`src/rtl/noise_ctrl_pkg.sv`:
```
// noise_ctrl_pkg: shared widths, register addresses, shift divisor table and
// state encoding for the noise channel controller.
package noise_ctrl_pkg;

    localparam int unsigned ADDR_W  = 2;
    localparam int unsigned DATA_W  = 8;
    localparam int unsigned VOL_W   = 4;
    localparam int unsigned LEN_W   = 7;
    localparam int unsigned STEP_W  = 3;
    localparam int unsigned ENV_W   = 3;
    localparam int unsigned SHIFT_W = 20;

    localparam logic [ADDR_W-1:0] ADDR_NR41 = 2'd0;
    localparam logic [ADDR_W-1:0] ADDR_NR42 = 2'd1;
    localparam logic [ADDR_W-1:0] ADDR_NR43 = 2'd2;
    localparam logic [ADDR_W-1:0] ADDR_NR44 = 2'd3;

    localparam logic [LEN_W-1:0] LEN_FULL = 7'd64;

    // Shift amounts at or above this value silence the shift clock
    localparam logic [3:0] SHIFT_STOP = 4'd14;

    // Entry [r] is the base divisor for NR43[2:0] = r
    localparam logic [7:0][6:0] DIV_TABLE = {7'd112, 7'd96, 7'd80, 7'd64,
                                             7'd48,  7'd32, 7'd16, 7'd8};

    typedef enum logic {OFF, RUN} state_t;

    function automatic logic [SHIFT_W-1:0] shift_reload(input logic [DATA_W-1:0] nr43);
        logic [23:0] w_full;
        w_full = 24'(DIV_TABLE[nr43[2:0]]) << nr43[7:4];
        return SHIFT_W'(w_full - 24'd1);
    endfunction

endpackage

```
`src/rtl/noise_channel_ctrl_if.sv`:
```
// noise_channel_ctrl_if: register write/readback bus of the noise channel controller.
interface noise_channel_ctrl_if;
    import noise_ctrl_pkg::*;

    logic              I_WR_EN;
    logic [ADDR_W-1:0] I_ADDR;
    logic [DATA_W-1:0] I_WDATA;
    logic [DATA_W-1:0] O_RDATA;

    modport master (output I_WR_EN, output I_ADDR, output I_WDATA, input  O_RDATA);
    modport slave  (input  I_WR_EN, input  I_ADDR, input  I_WDATA, output O_RDATA);

endinterface

```
`src/rtl/noise_envelope.sv`:
```
// noise_envelope: volume envelope with period timer and saturating up/down step.
module noise_envelope
    import noise_ctrl_pkg::*;
(
    input  logic              i_clk,
    input  logic              i_reset_n,
    input  logic              i_trigger,
    input  logic              i_env_tick,
    input  logic [DATA_W-1:0] i_nr42,
    output logic [VOL_W-1:0]  o_volume
);

    logic [VOL_W-1:0] r_volume;
    logic [ENV_W-1:0] r_timer;
    logic [ENV_W-1:0] w_period;
    logic             w_up;

    assign w_period = i_nr42[2:0];
    assign w_up     = i_nr42[3];
    assign o_volume = r_volume;

    // A timer found at 0 or 1 expires on this tick; volume never wraps
    always_ff @(posedge i_clk or negedge i_reset_n) begin
        if (!i_reset_n) begin
            r_volume <= '0;
            r_timer  <= '0;
        end else if (i_trigger) begin
            r_volume <= i_nr42[7:4];
            r_timer  <= w_period;
        end else if (i_env_tick && (w_period != '0)) begin
            if (r_timer <= ENV_W'(1)) begin
                r_timer <= w_period;
                if (w_up && (r_volume != 4'hF)) begin
                    r_volume <= r_volume + 4'd1;
                end else if (!w_up && (r_volume != 4'h0)) begin
                    r_volume <= r_volume - 4'd1;
                end
            end else begin
                r_timer <= r_timer - ENV_W'(1);
            end
        end
    end

endmodule

```
`src/rtl/noise_channel_ctrl.sv`:
```
// noise_channel_ctrl: noise channel trigger, length, envelope and LFSR shift clock.
// Register readback is built only when NOISE_CTRL_READBACK_EN is defined.
module noise_channel_ctrl
    import noise_ctrl_pkg::*;
(
    input  logic                I_CLK,
    input  logic                I_RESET_N,
    input  logic                I_FRAME_TICK,
    noise_channel_ctrl_if.slave bus,
    output logic                O_SHIFT_EN,
    output logic                O_LFSR_RESET,
    output logic [VOL_W-1:0]    O_VOLUME,
    output logic                O_BIT_WIDTH,
    output logic                O_WAVEFORM_EN
);

    state_t              r_state, w_state_nxt;
    logic [DATA_W-1:0]   r_nr42, r_nr43, r_rdata;
    logic                r_len_en;
    logic [STEP_W-1:0]   r_step;
    logic [LEN_W-1:0]    r_len;
    logic [SHIFT_W-1:0]  r_shift_cnt;
    logic                r_shift_en, r_lfsr_reset, r_wave_en;

    logic w_wr_nr41, w_wr_nr42, w_wr_nr43, w_wr_nr44;
    logic w_trigger, w_dac_off_wr, w_dac_on;
    logic w_len_tick, w_env_tick, w_len_expire;
    logic [SHIFT_W-1:0] w_shift_reload;

    assign w_wr_nr41    = bus.I_WR_EN && (bus.I_ADDR == ADDR_NR41);
    assign w_wr_nr42    = bus.I_WR_EN && (bus.I_ADDR == ADDR_NR42);
    assign w_wr_nr43    = bus.I_WR_EN && (bus.I_ADDR == ADDR_NR43);
    assign w_wr_nr44    = bus.I_WR_EN && (bus.I_ADDR == ADDR_NR44);
    assign w_trigger    = w_wr_nr44 && bus.I_WDATA[7];
    assign w_dac_off_wr = w_wr_nr42 && (bus.I_WDATA[7:3] == 5'd0);
    assign w_dac_on     = (r_nr42[7:3] != 5'd0);

    // Frame ticks are decoded from the step value before it advances; trigger drops them
    assign w_len_tick   = I_FRAME_TICK && !r_step[0] && !w_trigger;
    assign w_env_tick   = I_FRAME_TICK && (r_step == 3'd7) && !w_trigger;
    assign w_len_expire = w_len_tick && !w_wr_nr41 && r_len_en && (r_len == 7'd1);

    assign w_shift_reload = shift_reload(r_nr43);

    assign O_SHIFT_EN    = r_shift_en;
    assign O_LFSR_RESET  = r_lfsr_reset;
    assign O_BIT_WIDTH   = r_nr43[3];
    assign O_WAVEFORM_EN = r_wave_en;
    assign bus.O_RDATA   = r_rdata;

    always_ff @(posedge I_CLK or negedge I_RESET_N) begin
        if (!I_RESET_N) begin
            r_state <= OFF;
        end else begin
            r_state <= w_state_nxt;
        end
    end

    // DAC-off has top priority, then trigger, then length expiry
    always_comb begin
        w_state_nxt = r_state;
        if (w_dac_off_wr || !w_dac_on) begin
            w_state_nxt = OFF;
        end else if (w_trigger) begin
            w_state_nxt = RUN;
        end else if (w_len_expire) begin
            w_state_nxt = OFF;
        end
    end

    always_ff @(posedge I_CLK or negedge I_RESET_N) begin
        if (!I_RESET_N) begin
            r_nr42       <= '0;
            r_nr43       <= '0;
            r_len_en     <= 1'b0;
            r_step       <= '0;
            r_len        <= '0;
            r_lfsr_reset <= 1'b0;
            r_wave_en    <= 1'b0;
        end else begin
            if (w_wr_nr42) r_nr42   <= bus.I_WDATA;
            if (w_wr_nr43) r_nr43   <= bus.I_WDATA;
            if (w_wr_nr44) r_len_en <= bus.I_WDATA[6];
            if (I_FRAME_TICK) r_step <= r_step + 3'd1;

            if (w_wr_nr41) begin
                r_len <= LEN_FULL - {1'b0, bus.I_WDATA[5:0]};
            end else if (w_trigger) begin
                if (r_len == '0) r_len <= LEN_FULL;
            end else if (w_len_tick && r_len_en && (r_len != '0)) begin
                r_len <= r_len - 7'd1;
            end

            r_lfsr_reset <= w_trigger;
            r_wave_en    <= (w_state_nxt == RUN);
        end
    end

    // Shift timer idles at its reload value outside RUN; NR43 changes land at the next reload
    always_ff @(posedge I_CLK or negedge I_RESET_N) begin
        if (!I_RESET_N) begin
            r_shift_cnt <= '0;
            r_shift_en  <= 1'b0;
        end else if (w_trigger || (w_state_nxt != RUN)) begin
            r_shift_cnt <= w_shift_reload;
            r_shift_en  <= 1'b0;
        end else if (r_shift_cnt == '0) begin
            r_shift_cnt <= w_shift_reload;
            r_shift_en  <= (r_nr43[7:4] < SHIFT_STOP);
        end else begin
            r_shift_cnt <= r_shift_cnt - SHIFT_W'(1);
            r_shift_en  <= 1'b0;
        end
    end

`ifdef NOISE_CTRL_READBACK_EN
    logic [DATA_W-1:0] w_rdata;

    // Unimplemented register bits read back as 1
    always_comb begin
        w_rdata = 8'hFF;
        case (bus.I_ADDR)
            ADDR_NR42: w_rdata = r_nr42;
            ADDR_NR43: w_rdata = r_nr43;
            ADDR_NR44: w_rdata = {1'b1, r_len_en, 6'h3F};
            default:   w_rdata = 8'hFF;
        endcase
    end

    always_ff @(posedge I_CLK or negedge I_RESET_N) begin
        if (!I_RESET_N) r_rdata <= '0;
        else            r_rdata <= w_rdata;
    end
`else
    always_ff @(posedge I_CLK or negedge I_RESET_N) begin
        if (!I_RESET_N) r_rdata <= '0;
        else            r_rdata <= 8'hFF;
    end
`endif

    noise_envelope u_envelope (
        .i_clk      (I_CLK),
        .i_reset_n  (I_RESET_N),
        .i_trigger  (w_trigger),
        .i_env_tick (w_env_tick),
        .i_nr42     (r_nr42),
        .o_volume   (O_VOLUME)
    );

endmodule
```
`src/flat_wrapper.sv`:
```
// flat-port wrapper written by rule: the top's interface ports become plain ports
module noise_channel_ctrl_flat import noise_ctrl_pkg::*;
  (I_CLK, I_RESET_N, I_FRAME_TICK, O_SHIFT_EN, O_LFSR_RESET, O_VOLUME, O_BIT_WIDTH, O_WAVEFORM_EN, bus_I_WR_EN, bus_I_ADDR, bus_I_WDATA, bus_O_RDATA);
  noise_channel_ctrl_if bus_i ();
  input  logic I_CLK;
  input  logic I_RESET_N;
  input  logic I_FRAME_TICK;
  output logic O_SHIFT_EN;
  output logic O_LFSR_RESET;
  output logic [VOL_W-1:0] O_VOLUME;
  output logic O_BIT_WIDTH;
  output logic O_WAVEFORM_EN;
  input wire logic [$bits(bus_i.I_WR_EN)-1:0] bus_I_WR_EN;
  input wire logic [$bits(bus_i.I_ADDR)-1:0] bus_I_ADDR;
  input wire logic [$bits(bus_i.I_WDATA)-1:0] bus_I_WDATA;
  output wire logic [$bits(bus_i.O_RDATA)-1:0] bus_O_RDATA;
  assign bus_i.I_WR_EN = bus_I_WR_EN;
  assign bus_i.I_ADDR = bus_I_ADDR;
  assign bus_i.I_WDATA = bus_I_WDATA;
  assign bus_O_RDATA = bus_i.O_RDATA;
  noise_channel_ctrl u_core (.I_CLK(I_CLK), .I_RESET_N(I_RESET_N), .I_FRAME_TICK(I_FRAME_TICK), .bus(bus_i), .O_SHIFT_EN(O_SHIFT_EN), .O_LFSR_RESET(O_LFSR_RESET), .O_VOLUME(O_VOLUME), .O_BIT_WIDTH(O_BIT_WIDTH), .O_WAVEFORM_EN(O_WAVEFORM_EN));
endmodule
```
`config.mk`:
```
export PLATFORM = ihp-sg13g2
export DESIGN_NAME = noise_channel_ctrl_flat
export DESIGN_NICKNAME = d
export VERILOG_FILES = /design/src/rtl/noise_ctrl_pkg.sv /design/src/rtl/noise_channel_ctrl_if.sv /design/src/rtl/noise_envelope.sv /design/src/rtl/noise_channel_ctrl.sv /design/src/flat_wrapper.sv
export SDC_FILE = /design/constraint.sdc
export NUM_CORES = 1
export LEC_CHECK = 0
export BUFFER_PORTS_ARGS = -buffer_cell sg13g2_buf_2
export CAP_MARGIN = 0
export CORE_ASPECT_RATIO = 0.5
export CORE_MARGIN = 25
export CORE_UTILIZATION = 35
export DETAILED_ROUTE_END_ITERATION = 6
export HOLD_SLACK_MARGIN = 0.12
export PLACE_DENSITY = 0.55
export SLEW_MARGIN = 20
export SYNTH_ARGS = -nofsm -noshare
export SYNTH_HDL_FRONTEND = slang
export SYNTH_SLANG_ARGS = --single-unit
```
`constraint.sdc`:
```
create_clock -name I_CLK -period 3.05 [get_ports I_CLK]
set_input_delay 0.4575 -clock I_CLK [delete_from_list [all_inputs] [get_ports I_CLK]]
set_output_delay 0.4575 -clock I_CLK [all_outputs]
set_load 0.05 [all_outputs]
```
`ihp-sg13g2_excerpts/config.mk`:
```
# Some lines of ihp-sg13g2/config.mk
# A value set with ?= is a default, which the design's own settings replace.
export DONT_USE_CELLS += \
sg13g2_lgcp_1 \
sg13g2_sighold \
sg13g2_slgcp_1 \
sg13g2_dfrbp_2
export MIN_ROUTING_LAYER    ?= Metal2
export MAX_ROUTING_LAYER    ?= Metal5
```
`ihp-sg13g2_excerpts/tech.lef`:
```
# Some lines of ihp-sg13g2/lef/sg13g2_tech.lef
LAYER Metal2
  TYPE ROUTING ;
  DIRECTION VERTICAL ;
  PITCH 0.48 ;
  WIDTH 0.20 ;
END Metal2
LAYER Metal3
  TYPE ROUTING ;
  DIRECTION HORIZONTAL ;
  PITCH 0.42 ;
  WIDTH 0.20 ;
END Metal3
LAYER Metal4
  TYPE ROUTING ;
  DIRECTION VERTICAL ;
  PITCH 0.48 ;
  WIDTH 0.20 ;
END Metal4
LAYER Metal5
  TYPE ROUTING ;
  DIRECTION HORIZONTAL ;
  PITCH 0.42 ;
  WIDTH 0.20 ;
END Metal5
# Some lines of ihp-sg13g2/lef/sg13g2_stdcell.lef
SITE CoreSite
  CLASS CORE ;
  SIZE 0.48 BY 3.78 ;
END CoreSite
```
`ihp-sg13g2_excerpts/setRC.tcl`:
```
# Some lines of ihp-sg13g2/setRC.tcl
# Resistance in kohm and capacitance in pF, per um of wire. Final timing uses extracted values instead.
set_layer_rc -layer Metal2 -resistance 2.53519E-03 -capacitance 1.69121E-04
set_layer_rc -layer Metal3 -resistance 1.54329E-03 -capacitance 1.82832E-04
set_layer_rc -layer Metal4 -resistance 6.31424E-04 -capacitance 1.66454E-04
set_layer_rc -layer Metal5 -resistance 6.84051E-04 -capacitance 8.57431E-05
set_wire_rc -signal -resistance 2.07259E-03 -capacitance 1.73072E-04
set_wire_rc -clock -resistance 2.48603E-03 -capacitance 1.44812E-04
```
`ihp-sg13g2_excerpts/cells.lib`:
```
/* An excerpt, not the whole library; the values are those that the flow read. Cells: for some kinds
   of gate, the type with the most instances after synthesis of run 1. It also covers part of the
   worst setup path after synthesis of run 1. Some of that path's arcs have their delay table, in
   full. The other tables are samples, cut to their first index points. Everything else is left out.
   */
/* ihp-sg13g2/lib/sg13g2_stdcell_typ_1p20V_25C.lib */
library (sg13g2_stdcell_typ_1p20V_25C) {
  delay_model : table_lookup;
  capacitive_load_unit (1,pf);
  leakage_power_unit : "1pW";
  time_unit : "1ns";
  voltage_unit : "1V";
  input_threshold_pct_fall : 50;
  input_threshold_pct_rise : 50;
  nom_temperature : 25;
  nom_voltage : 1.2;
  output_threshold_pct_fall : 50;
  output_threshold_pct_rise : 50;
  slew_lower_threshold_pct_fall : 20;
  slew_lower_threshold_pct_rise : 20;
  slew_upper_threshold_pct_fall : 80;
  slew_upper_threshold_pct_rise : 80;
  operating_conditions (sg13g2_stdcell_typ_1p20V_25C) {
    process : 1;
    temperature : 25;
    voltage : 1.2;
  }
  lu_table_template (TIMING_DELAY_7x7ds1) {
    variable_1 : input_net_transition;
    variable_2 : total_output_net_capacitance;
  }
  power_lut_template (passive_POWER_7x1ds1) {
    variable_1 : input_transition_time;
  }
  cell (sg13g2_buf_8) {
    area : 23.5872;
    pin (X) {
      direction : "output";
      function : "A";
      max_capacitance : 2.4;
      timing () {
        related_pin : "A";
        timing_sense : positive_unate;
        timing_type : combinational;
        cell_rise (TIMING_DELAY_7x7ds1) {
          index_1 ("0.0186, 0.0966, 0.174, 0.3294, 0.6408, 1.263, 2.5074");
          index_2 ("0.001, 0.1872, 0.312, 0.5184, 0.864, 1.44, 2.4");
          values ( \
            "0.0558704, 0.128711, 0.172578, 0.244419, 0.365035, 0.565099, 0.898737", \
            "0.0936785, 0.167695, 0.211413, 0.283443, 0.403843, 0.604508, 0.938082", \
            "0.118276, 0.194256, 0.23788, 0.309986, 0.430223, 0.630608, 0.964049", \
            "0.153844, 0.234287, 0.277558, 0.348997, 0.468887, 0.668695, 1.00243", \
            "0.202884, 0.292883, 0.335451, 0.406911, 0.526009, 0.725633, 1.05896", \
            "0.269509, 0.377137, 0.419155, 0.489546, 0.608051, 0.806617, 1.13888", \
            "0.359444, 0.487487, 0.536873, 0.606497, 0.725066, 0.923544, 1.25452" \
          );
        }
      }
    }
    pin (A) {
      direction : "input";
      capacitance : 0.00856578;
    }
  }
  cell (sg13g2_dfrbpq_1) {
    area : 48.9888;
    cell_leakage_power : 510.516;
    pin (Q) {
      direction : "output";
      function : "IQ";
      max_capacitance : 0.3;
    }
    pin (CLK) {
      direction : "input";
      capacitance : 0.00276968;
      internal_power () {
        rise_power (passive_POWER_7x1ds1) {
          index_1 ("0.0186, 0.0966");
          values ( \
            "0.0110468, 0.0106605" \
          );
        }
      }
    }
    pin (D) {
      direction : "input";
      capacitance : 0.00141962;
    }
    pin (RESET_B) {
      direction : "input";
      capacitance : 0.00508666;
    }
    ff (IQ,IQN) {
      clear : "RESET_B'";
      clocked_on : "CLK";
      next_state : "D";
    }
  }
  cell (sg13g2_nand4_1) {
    area : 10.8864;
    pin (Y) {
      direction : "output";
      function : "!(A*B*C*D)";
      max_capacitance : 0.3;
      timing () {
        related_pin : "B";
        timing_sense : negative_unate;
        timing_type : combinational;
        cell_rise (TIMING_DELAY_7x7ds1) {
          index_1 ("0.0186, 0.0966, 0.174, 0.3294, 0.6408, 1.263, 2.5074");
          index_2 ("0.001, 0.0234, 0.039, 0.0648, 0.108, 0.18, 0.3");
          values ( \
            "0.0312434, 0.0946567, 0.137975, 0.210129, 0.329152, 0.528686, 0.860693", \
            "0.059887, 0.138172, 0.182566, 0.254297, 0.374038, 0.57377, 0.905449", \
            "0.0758231, 0.173476, 0.222421, 0.296577, 0.416669, 0.615867, 0.947887", \
            "0.0962333, 0.228698, 0.289446, 0.3749, 0.502147, 0.703886, 1.03609", \
            "0.121581, 0.309181, 0.391028, 0.501839, 0.654373, 0.874783, 1.21514", \
            "0.147528, 0.412491, 0.529128, 0.678987, 0.884307, 1.15649, 1.54115", \
            "0.16614, 0.536214, 0.705146, 0.924847, 1.20701, 1.57712, 2.06782" \
          );
        }
      }
    }
    pin (A) {
      direction : "input";
      capacitance : 0.00287103;
    }
    pin (B) {
      direction : "input";
      capacitance : 0.00301034;
    }
    pin (C) {
      direction : "input";
      capacitance : 0.00302907;
    }
    pin (D) {
      direction : "input";
      capacitance : 0.00299934;
    }
  }
  cell (sg13g2_nor2_1) {
    area : 7.2576;
    cell_leakage_power : 82.9235;
    pin (Y) {
      direction : "output";
      function : "!(A+B)";
      max_capacitance : 0.3;
    }
    pin (A) {
      direction : "input";
      capacitance : 0.00304068;
    }
    pin (B) {
      direction : "input";
      capacitance : 0.00291906;
    }
  }
  cell (sg13g2_o21ai_1) {
    area : 9.072;
    cell_leakage_power : 126.64;
    pin (Y) {
      direction : "output";
      function : "!((A1+A2)*B1)";
      max_capacitance : 0.3;
    }
    pin (A1) {
      direction : "input";
      capacitance : 0.00337155;
    }
    pin (A2) {
      direction : "input";
      capacitance : 0.0033406;
    }
    pin (B1) {
      direction : "input";
      capacitance : 0.00320963;
    }
  }
}
```
Cells and area after synthesis of run 1, for the excerpt's cell types
{"lib_cell": "dfrbpq_1", "n": 58, "total_area_um2": 2841.4}
{"lib_cell": "o21ai_1", "n": 49, "total_area_um2": 444.5}
{"lib_cell": "nor2_1", "n": 36, "total_area_um2": 261.3}
{"lib_cell": "buf_8", "n": 5, "total_area_um2": 117.9}
{"lib_cell": "nand4_1", "n": 5, "total_area_um2": 54.4}
{"lib_cell": "other types (31)", "n": 305, "total_area_um2": 3178.1}
{"lib_cell": "all cells", "n": 458, "total_area_um2": 6897.7}

Slew, load and delay along the worst setup path after synthesis of run 1
No wires, ideal clock.
{"block": "synth_launch", "path_type": "in2reg", "input_arrival_ns": 0.4575}
{"lib_cell": "or2_1", "pins": "A->X", "edge_in_out": "fall->fall", "in_slew_ns": 0.0000, "output_load_pF": 0.0058, "arc_delay_ns": 0.0994}
{"lib_cell": "a21o_1", "pins": "A2->X", "edge_in_out": "fall->fall", "in_slew_ns": 0.0357, "output_load_pF": 0.0022, "arc_delay_ns": 0.1110}
{"lib_cell": "buf_1", "pins": "A->X", "edge_in_out": "fall->fall", "in_slew_ns": 0.0255, "output_load_pF": 0.0184, "arc_delay_ns": 0.0985}
{"lib_cell": "nand4_1", "pins": "B->Y", "edge_in_out": "fall->rise", "in_slew_ns": 0.0652, "output_load_pF": 0.0031, "arc_delay_ns": 0.0551}
{"lib_cell": "nand3_1", "pins": "C->Y", "edge_in_out": "rise->fall", "in_slew_ns": 0.0407, "output_load_pF": 0.0082, "arc_delay_ns": 0.1085}
{"lib_cell": "nor3_2", "pins": "C->Y", "edge_in_out": "fall->rise", "in_slew_ns": 0.0924, "output_load_pF": 0.0285, "arc_delay_ns": 0.1959}
{"lib_cell": "and2_2", "pins": "A->X", "edge_in_out": "rise->rise", "in_slew_ns": 0.2154, "output_load_pF": 0.0117, "arc_delay_ns": 0.1736}
{"lib_cell": "buf_8", "pins": "A->X", "edge_in_out": "rise->rise", "in_slew_ns": 0.0494, "output_load_pF": 0.0374, "arc_delay_ns": 0.0851}
{"lib_cell": "mux2_1", "pins": "S->X", "edge_in_out": "rise->fall", "in_slew_ns": 0.0332, "output_load_pF": 0.0014, "arc_delay_ns": 0.1461}
{"block": "synth_path_end", "arrival_ns": 1.5308, "t_required_ns": 2.9280, "path_slack_ns": 1.3972}

==> results of run 1 <==
cells by family (layout without fill, tap and decap cells):
kind of cell,after synthesis,in the layout,share of synthesized area [%]
muxes,22,22,5.787
other,1,1,0.1052
xor gates and xnor gates,26,26,5.471
DFF,58,58,41.19
buffers and inverters,55,106,7.023
AOI/OAI and AO/OA,109,109,15.59
and+or+nand+nor,187,187,24.83
how the worst min path moves through the flow:
stage / start / endpoint / slack, ns / cells after the start
final: u_core.r_step[1] / u_core.r_step[1] / 0.28 / 1
after floorplan: u_core.r_step[1] / u_core.r_step[1] / 0.26 / 1
after detailed placement: u_core.r_step[1] / u_core.r_step[1] / 0.28 / 1
after global routing: u_core.r_step[1] / u_core.r_step[1] / 0.29 / 1
after global placement: u_core.r_step[1] / u_core.r_step[1] / 0.27 / 1
after CTS: u_core.r_step[1] / u_core.r_step[1] / 0.28 / 1
through the flow:
stage | utilization (%) | std cells | setup slack [ns] | area [um^2] | hold slack, ns
2_1_floorplan | - | 458 | 1.397 | 6898 | 0.2601
3_3_place_gp | 37.66 | 486 | 1.052 | 7038 | 0.2703
3_5_place_dp | 37.66 | 486 | 1.022 | 7038 | 0.2754
4_1_cts | 41.84 | 509 | 1.089 | 7820 | 0.2827
5_1_grt | 41.84 | 509 | 0.8537 | 7820 | 0.2895
6_report | 41.84 | 509 | 1.061 | 7820 | 0.2779
cells in the final DEF (no fill, tap or decap), drive strengths merged, types with 7 or more instances in the layout:
cell     n
a21oi   31
a22oi   18
and2    12
buf     81
dfrbpq  58
inv     25
mux2    22
nand2   35
nand2b   8
nand3   19
nor2    37
nor2b   17
nor3    28
nor4     9
o21ai   49
xnor2   19
xor2     7
routing by layer:
layer | track usage [%] | part of all wire, % | vias to the layer above
Metal1 | - | - | 1741
Metal2 | 12.21 | 54 | 1486
Metal3 | 7.584 | 44 | 39
Metal4 | 0 | 1.4 | 0
Metal5 | 0 | 0 | -
worst max-delay path, stage by stage, from the launching register on:
cell,delay [ns]
dfrbpq_1,0.18
buf_1,0.16
buf_1,0.19
nor4_1,0.12
a22oi_1,0.11
a21oi_1,0.16
nor4_1,0.31
nand2_2,0.16
nor4_1,0.19
mux2_1,0.21
o21ai_1,0.07
power breakdown:
part	internal, mW	switching [mW]
combinational	0.359	0.489
sequential	1.37	0.150
clock	0.789	0.298
total	2.52	0.937
state kept, by name, summed over array words and instances (netlist names), 3 cells and up:
| register | cells |
|---|---|
| u_core.r_shift_cnt | 20 |
| u_core.r_nr42 | 8 |
| u_core.r_len | 7 |
| u_core.u_envelope.r_timer | 3 |
| u_core.u_envelope.o_volume | 4 |
| u_core.r_nr43 | 8 |
| u_core.r_step | 3 |
cell type report:
type                       instances  area (um^2)  area share [%]
timing repair buffer              64        517.1           6.613
tie                                1        7.258         0.09281
inverter                          19        107.1           1.369
clock inverter                     6        32.66          0.4176
multi-input combinational        344         3565           45.59
clock buffer                      17        749.3           9.582
sequential                        58         2841           36.33
==> run_results.csv, run 1 <==
group,metric,value,unit
status,outcome,"finished with violations",
status,violations,"max-fanout violations",
synth,synth_cells,458,
synth,synth-seq-area-share,41.19,%
critical_path,r2r_start,"u_core.r_nr43[4]",
cts,htree_levels,4,
placed_design,numPortBuffers,29,
timing,final-setup-viol-count,0,
critical_path,r2r-end,"u_core.r_shift_cnt[19]",
floorplanning,start_util,36.91,%
synth,yosysWarnings,1,
cts,clk_pin_slew_worst_paths,0.03,ns
cts,clock-sinks,58,
synth,ys_ff_latch,58,
routing,drc,0,
critical_path,critical_path_class,"register to register",
routing,via_per_inst,6.417,
synth,yosysTopAreaCell,"dfrbpq_1",
cells_and_area,nFillCells,1175,
timing,period_share,65.23,%
global_routing,grt_usage,4.811,%
cts,cts_buffers,17,
cts,cts_tree,"built",
critical_path,cp-endpoint,"u_core.r_shift_cnt[19]",
synth,ys_top_cells_by_count,"dfrbpq_1 (58), o21ai_1 (49), nor2_1 (36), nand2_1 (32), a21oi_1 (30)",
timing,fmax,0.5027,GHz
power_and_ir_drop,fin_total_pwr,3.458,mW
critical_path,cp-start-kind,"register",
timing,hold_viol,0,
cts,clock_path_buffers,2,
routing,drt_wl_total,12.75,mm
routing,vias,3266,
critical_path,crit_start,"u_core.r_nr43[4]",
routing,wire_per_inst,25.06,um
floorplanning,die_w,248.5,um
synth,synth_area,6898,um^2
routing,metal2Wirelength,6.923,mm
global_routing,grt_pass1_wl,20.76,mm
cts,cts_hold_buffers,0,
timing,drv_slew,0,
routing,drtIter0Drc,229,
synth,syn_avg_cell_area,15.06,um^2
synth,synth_top_area_share,41.19,%
routing,dr.pass1.iters,4,
cts,clk_latency,0.30,ns
run,cap_violations,0,
floorplanning,dieArea,37100,um^2
cells_and_area,n_antenna_cell,0,
cts,cts_resized,0,
critical_path,reg2reg_slack,1.06,ns
cells_and_area,drive_above_1_share,11.98,%
cells_and_area,syn_to_final_growth,13.36,%
routing,route.metal4.wl,181,um
timing,clock_skew,0.008638,ns
critical_path,critPathRequiredTime,3.22,ns
floorplanning,core_area,18690,um^2
global_routing,grt_max_degree,17,
floorplanning,die_y,149.3,um
routing,antenna_left,0,
global_routing,grt_pass1_vias,3300,
timing,fin_tns_setup,0,ns
hold_path,hold_class,"register to register",
timing,drv_fanout,1,
power_and_ir_drop,leakagePower,720.4,nW
critical_path,arrival,2.16,ns
power_and_ir_drop,pwr_density_cell,442.2,nW/um^2
placed_design,hpwl,9.744,mm
synth,synth_area_leaders,"dfrbpq_1 (41%), o21ai_1 (6.4%), mux2_1 (5.8%)",
global_routing,grt_remaining_overflow,0,
power_and_ir_drop,vdd_drop_max,4.896,mV
floorplanning,nWellTaps,0,
critical_path,r2r_cells,10,
cells_and_area,finalNetCount,519,
floorplanning,rows,25,
global_routing,antenna_found_initial,0,
synth,synth_fp_nets,472,
cts,cts_setup_buffers,0,
synth,synth_most_common_cell,"dfrbpq_1",
timing,max-slew-margin-rel,82.67,%
timing,min_period,1.989,ns
synth,synthFlopType,"dfrbpq_1",
timing,worstMarginPinSlew,0.4345,ns
floorplanning,io-pin-count,30,
cts,root_buffer,"buf_8",
placed_design,gp_congestion,0.4667,
routing,wl_metal3,5.648,mm
critical_path,crit_path_end_kind,"register",
critical_path,crit_fanout,8,
synth,synthDistinctLibCells,36,
timing,rsz0062_at_grt,"no",
Note: power is estimated with default switching activity, not from simulation.
==> run 2, diff against run 1 <==
==> constraint.sdc (replaced) <==
create_clock -name I_CLK -period 2 [get_ports I_CLK]
set_input_delay 0.3 -clock I_CLK [delete_from_list [all_inputs] [get_ports I_CLK]]
set_output_delay 0.3 -clock I_CLK [all_outputs]
set_load 0.05 [all_outputs]
==> run 2 against run 1 <==
- the flow still finishes with violations (max-fanout violations)
- fmax rose by 10%
- register-to-register slack worse by 0.87 ns
- cell count is 1.6% higher
- critical path type unchanged
==> run_results.csv, run 2 (synthesis gave the netlist of run 1 again) <==
group,metric,value,unit
timing,min_period,1.805,ns
timing,max-slew-margin-rel,86.11,%
power_and_ir_drop,fin_total_pwr,5.268,mW
timing,fin_ws,0.1954,ns
critical_path,r2r-end,"u_core.r_shift_cnt[19]",
floorplanning,nWellTaps,0,
floorplanning,dieArea,37100,um^2
global_routing,grt_pass1_vias,3346,
timing,worstMarginPinSlew,0.3482,ns
routing,route.metal4.wl,239,um
cells_and_area,final_common_cell,"dfrbpq_1",
critical_path,worst-path-buf-inv,2,
floorplanning,core_area,18690,um^2
power_and_ir_drop,pwr_density_cell,668.5,nW/um^2
cells_and_area,nFillCells,1155,
cts,clock-sinks,58,
routing,metal2Wirelength,6.651,mm
timing,drv_fanout,1,
cells_and_area,stdcell_area,7880,um^2
hold_path,hold_class,"input port to register",
placed_design,numPortBuffers,29,
cts,cts_hold_buffers,0,
critical_path,critPathRequiredTime,2.17,ns
routing,wire_per_inst,24.21,um
global_routing,grt_pass1_wl,20.65,mm
cells_and_area,drive_above_1_share,11.99,%
placed_design,dpl_cell_area,7098,um^2
cells_and_area,layout_common_cells,"dfrbpq_1 (58), o21ai_1 (49), buf_1 (42)",
cts,clock_path_buffers,2,
timing,clock_skew,0.007265,ns
cells_and_area,largest_register_ffs,20,
power_and_ir_drop,vdd_drop_max,20.24,mV
timing,drv_slew,0,
routing,via_per_inst,6.362,
floorplanning,start_util,36.91,%
power_and_ir_drop,leakagePower,722.2,nW
critical_path,slowest_stage,"nor4_1",
timing,rsz0062_at_grt,"no",
critical_path,crit_fanout,8,
critical_path,cp-start-kind,"register",
routing,wl_metal3,5.628,mm
hold_path,hold_depth,2,
critical_path,r2r_cells,9,
global_routing,grt_usage,4.754,%
critical_path,path_delay_family,"simple AND/OR/NAND/NOR gates",
cts,htree_levels,4,
placed_design,place_worst_setup_slack,0.1804,ns
routing,dr.pass1.iters,4,
cells_and_area,finalNetCount,527,
cells_and_area,reg.largest.list,"u_core.r_shift_cnt x20, u_core.r_nr42 x8, u_core.r_nr43 x8",
run,cap_violations,0,
cells_and_area,regMostFlops,"u_core.r_shift_cnt",
cts,cts_resized,0,
global_routing,grt_remaining_overflow,0,
cells_and_area,syn_to_final_growth,14.23,%
cts,clk_pin_slew_worst_paths,0.03,ns
placed_design,hpwl,9.737,mm
critical_path,r2r_start,"u_core.r_nr43[5]",
routing,vias,3289,
cts,cts_setup_buffers,0,
cts,clk_latency,0.29,ns
critical_path,reg2reg_slack,0.20,ns
placed_design,gp_congestion,0.4573,
timing,period_share,90.23,%
status,outcome,"finished with violations",
critical_path,path_depth,9,
floorplanning,rows,25,
critical_path,crit_path_end_kind,"register",
timing,hold_viol,0,
critical_path,crit_path_max_incr_delay,0.34,ns
floorplanning,io-pin-count,30,
floorplanning,die_w,248.5,um
timing,fin_tns_setup,0,ns
global_routing,grt_max_degree,17,
global_routing,antenna_found_initial,0,
routing,drt_wl_total,12.52,mm
critical_path,crit_start,"u_core.r_nr43[5]",
critical_path,path_cells,"buf_1 -> inv_2 -> o21ai_1 -> a21oi_1 -> nor4_1 -> nand2_2 -> nor4_1 -> mux2_1 -> o21ai_1",
cts,cts_buffers,17,
cts,cts_tree,"built",
cells_and_area,n_antenna_cell,0,
routing,antenna_left,0,
cts,root_buffer,"buf_8",
timing,fmax,0.5541,GHz
routing,drc,0,
critical_path,arrival,1.97,ns
timing,final-setup-viol-count,0,
critical_path,critical_path_class,"register to register",
routing,drtIter0Drc,205,
critical_path,cp-endpoint,"u_core.r_shift_cnt[19]",
floorplanning,die_y,149.3,um
status,violations,"max-fanout violations",
## run 2: cell types whose count changed in the layout (fill, tap and decap cells not counted)
| cell | change |
|---|---|
| buf_1 | +7 |
| buf_2 | +1 |
## run 2: worst register-to-register path, stage delays in order, from the launching register on
cell,delay (ns)
dfrbpq_1,0.23
buf_1,0.19
inv_2,0.09
o21ai_1,0.07
a21oi_1,0.14
nor4_1,0.34
nand2_2,0.18
nor4_1,0.18
mux2_1,0.20
o21ai_1,0.07
## run 2: how the worst min path moves through the flow
stage,from,endpoint
after floorplan,u_core.r_step[1],u_core.r_step[1]
after global placement,u_core.r_step[1],u_core.r_step[1]
after detailed placement,u_core.r_step[2],u_core.r_step[2]
after CTS,I_FRAME_TICK,u_core.r_step[0]
after global routing,I_FRAME_TICK,u_core.r_step[0]
final,I_FRAME_TICK,u_core.r_step[0]
## run 2: power by group
| group | switching, mW | total [mW] | internal [mW] |
|---|---|---|---|
| Sequential | 0.240 | 2.33 | 2.09 |
| Combinational | 0.729 | 1.28 | 0.554 |
| Clock | 0.448 | 1.65 | 1.20 |
## run 2: final cells by class
cell class,count,area [um^2],share of cell area (%)
multi-input cells,344,3565,45.25
flip-flops and latches,58,2841,36.06
clock buffers,17,749.3,9.510
repair buffers,72,577.0,7.322
inverters,19,107.1,1.359
clock inverters,6,32.66,0.4145
tie cells,1,7.258,0.09210
## run 2: stage by stage
| stage | instances | utilization, % | hold slack [ns] |
|---|---|---|---|
| after floorplan | 458 | - | 0.2601 |
| after global placement | 494 | 37.98 | 0.2707 |
| after detailed placement | 494 | 37.98 | 0.2754 |
| after CTS | 517 | 42.17 | 0.1573 |
| after global routing | 517 | 42.17 | 0.1635 |
| final | 517 | 42.17 | 0.1732 |
## run 2: per-layer routing
metal / up-vias / track usage, % / part of all wire [%]
Metal2: 1478 / 11.89 / 53
Metal1: 1751 / - / -
Metal4: 0 / 0.03592 / 1.9
Metal3: 60 / 7.602 / 45
Metal5: - / 0 / 0
==> run 3, diff against run 2 <==
--- a/config.mk
+++ b/config.mk
@@ -10,9 +10,10 @@
 export CORE_ASPECT_RATIO = 0.5
 export CORE_MARGIN = 25
 export CORE_UTILIZATION = 35
+export CTS_BUF_LIST = sg13g2_buf_2 sg13g2_buf_4 sg13g2_buf_8
 export DETAILED_ROUTE_END_ITERATION = 6
 export HOLD_SLACK_MARGIN = 0.12
-export PLACE_DENSITY = 0.55
+export PLACE_DENSITY_LB_ADDON = 0.15
 export SLEW_MARGIN = 20
 export SYNTH_ARGS = -nofsm -noshare
 export SYNTH_HDL_FRONTEND = slang
==> run 3 against run 2 <==
- the flow still finishes with violations (max-fanout violations)
- cell count increased by 0.77%
- routed wire length increased by 3.3%
- register-to-register slack improved by 0.03 ns
- clock skew increased by 0.00081 ns
- critical endpoint unchanged
- first-iteration DRC count increased by 15%
- utilization decreased by 1.6 points
- combinational power about the same
- count of clock-buffer cells in the layout unchanged
- total power decreased by 12%
- via count increased by 0.36%
- non-clock buffer count increased by 4
- worst hold slack improved by 0.063 ns
==> run_results.csv, run 3 (synthesis gave the netlist of run 1 again) <==
group,metric,value,unit
status,outcome,"finished with violations",
status,violations,"max-fanout violations",
placed_design,numPortBuffers,29,
routing,dr.pass1.iters,4,
cells_and_area,regMostFlops,"u_core.r_shift_cnt",
run,cap_violations,0,
routing,drtIter0Drc,235,
cells_and_area,n_antenna_cell,0,
routing,metal2Wirelength,7.121,mm
global_routing,grt_pass1_wl,21.62,mm
global_routing,grt_pass1_vias,3420,
cts,cts_setup_buffers,0,
routing,vias,3301,
placed_design,gp_congestion,0.4569,
critical_path,worst-path-buf-inv,1,
timing,period_share,88.61,%
floorplanning,core_area,18690,um^2
global_routing,grt_remaining_overflow,0,
cts,clock_path_buffers,2,
cts,clk_pin_slew_worst_paths,0.03,ns
timing,fmax,0.5643,GHz
timing,final-setup-viol-count,0,
power_and_ir_drop,power.share.clock,21.3,%
hold_path,hold_depth,2,
placed_design,placed_cells,498,
cts,cts_resized,0,
critical_path,slowest_stage,"a221oi_1",
global_routing,grt_max_degree,17,
cells_and_area,finalNonFillerCells,521,
cts,clock-sinks,58,
cts,clk_latency,0.23,ns
timing,max-slew-margin-rel,83.85,%
routing,via_per_inst,6.336,
power_and_ir_drop,seq_power_share,50.6,%
timing,fin_tns_setup,0,ns
critical_path,cp-start-kind,"register",
floorplanning,io-pin-count,30,
critical_path,path_cells,"buf_2 -> nor3_2 -> a21oi_1 -> a21oi_2 -> a221oi_1 -> nand2_2 -> nor4_1 -> mux2_1 -> o21ai_1",
critical_path,crit_path_end_kind,"register",
power_and_ir_drop,p_int,3.282,mW
critical_path,critPathRequiredTime,2.10,ns
routing,drt_wl_total,12.94,mm
routing,wire_per_inst,24.83,um
cts,cts_buffers,17,
critical_path,crit_fanout,8,
critical_path,r2r_cells,9,
cells_and_area,drive_above_1_share,12.09,%
floorplanning,die_y,149.3,um
floorplanning,die_w,248.5,um
routing,antenna_left,0,
cells_and_area,post-route-util,40.54,%
floorplanning,start_util,36.91,%
cells_and_area,layout_common_cells,"dfrbpq_1 (58), o21ai_1 (49), buf_1 (45)",
critical_path,critical_path_class,"register to register",
timing,drv_slew,0,
timing,worstMarginPinSlew,0.4050,ns
timing,drv_fanout,1,
routing,drc,0,
cells_and_area,final_common_cell,"dfrbpq_1",
global_routing,grt_usage,4.983,%
routing,route.metal4.wl,114,um
routing,wl_metal3,5.701,mm
cells_and_area,syn_to_final_growth,9.837,%
critical_path,arrival,1.87,ns
cells_and_area,reg.largest.list,"u_core.r_shift_cnt x20, u_core.r_nr42 x8, u_core.r_nr43 x8",
floorplanning,nWellTaps,0,
critical_path,path_delay_family,"compound AO/OA/AOI/OAI gates",
cts,cts_hold_buffers,0,
cts,cts_tree,"built",
power_and_ir_drop,power.switching,1.332,mW
global_routing,antenna_found_initial,0,
power_and_ir_drop,leakagePower,729.2,nW
floorplanning,dieArea,37100,um^2
timing,hold_viol,0,
cts,root_buffer,"buf_8",
placed_design,hpwl,9.872,mm
critical_path,crit_path_max_incr_delay,0.29,ns
cts,htree_levels,4,
critical_path,path_depth,9,
hold_path,hold_class,"input port to register",
cells_and_area,largest_register_ffs,20,
cells_and_area,finalNetCount,531,
power_and_ir_drop,p_sw_share,28.87,%
floorplanning,rows,25,
timing,min_period,1.772,ns
power_and_ir_drop,power_frac_comb,28.1,%
power_and_ir_drop,pwr_density_cell,609.0,nW/um^2
timing,clock_skew,0.008073,ns
cells_and_area,nFillCells,1165,
power_and_ir_drop,vdd_drop_max,8.800,mV
timing,rsz0062_at_grt,"no",
run 3: path summary, 6_finish.rpt:
check	slack, ns	to	from
min in group asynchronous	0.32	u_core.r_nr43[7]	I_RESET_N
setup reg to reg	0.23	u_core.r_shift_cnt[19]	u_core.r_nr43[0]
hold / removal	0.24	u_core.r_step[0]	I_FRAME_TICK
max in group asynchronous	1.15	u_core.r_shift_cnt[15]	I_RESET_N
hold reg to reg	0.28	u_core.r_step[1]	u_core.r_step[1]
setup / recovery	0.23	u_core.r_shift_cnt[19]	u_core.r_nr43[0]
run 3: final cells by class:
class                      instances  area (um^2)  share of cell area, %
multi-input combinational        344         3565                  47.05
clock buffer                      17        401.0                  5.292
tie                                1        7.258                0.09579
clock inverter                     6        32.66                 0.4310
timing repair buffer              76        622.3                  8.214
sequential                        58         2841                  37.50
inverter                          19        107.1                  1.413
run 3: power by group through the flow:
| stage | Sequential [mW] | Combinational, mW | Clock (mW) |
|---|---|---|---|
| floorplan | 2.33 | 1.02 | 0 |
| global placement | 2.34 | 1.30 | 0 |
| detailed placement | 2.35 | 1.29 | 0 |
| CTS | 2.33 | 1.31 | 1.01 |
| global route | 2.38 | 1.47 | 1.07 |
| finish | 2.33 | 1.30 | 0.985 |
run 3: through the flow:
| step | hold WS (ns) | setup WS, ns | total power, mW | cell area, um^2 |
|---|---|---|---|---|
| after floorplan | 0.2601 | 0.4693 | 3.351 | 6898 |
| after global placement | 0.2724 | 0.1725 | 3.647 | 7143 |
| after detailed placement | 0.2731 | 0.1386 | 3.640 | 7143 |
| after CTS | 0.2204 | 0.2140 | 4.645 | 7577 |
| after global routing | 0.2149 | 0.04363 | 4.916 | 7577 |
| final | 0.2364 | 0.2278 | 4.614 | 7577 |
run 3: per-layer routing:
| layer | track usage [%] | share of wire (%) | vias to the layer above |
|---|---|---|---|
| Metal5 | 0 | 0 | - |
| Metal4 | 0 | 0.88 | 0 |
| Metal3 | 7.822 | 44 | 24 |
| Metal2 | 12.69 | 55 | 1523 |
| Metal1 | - | - | 1754 |
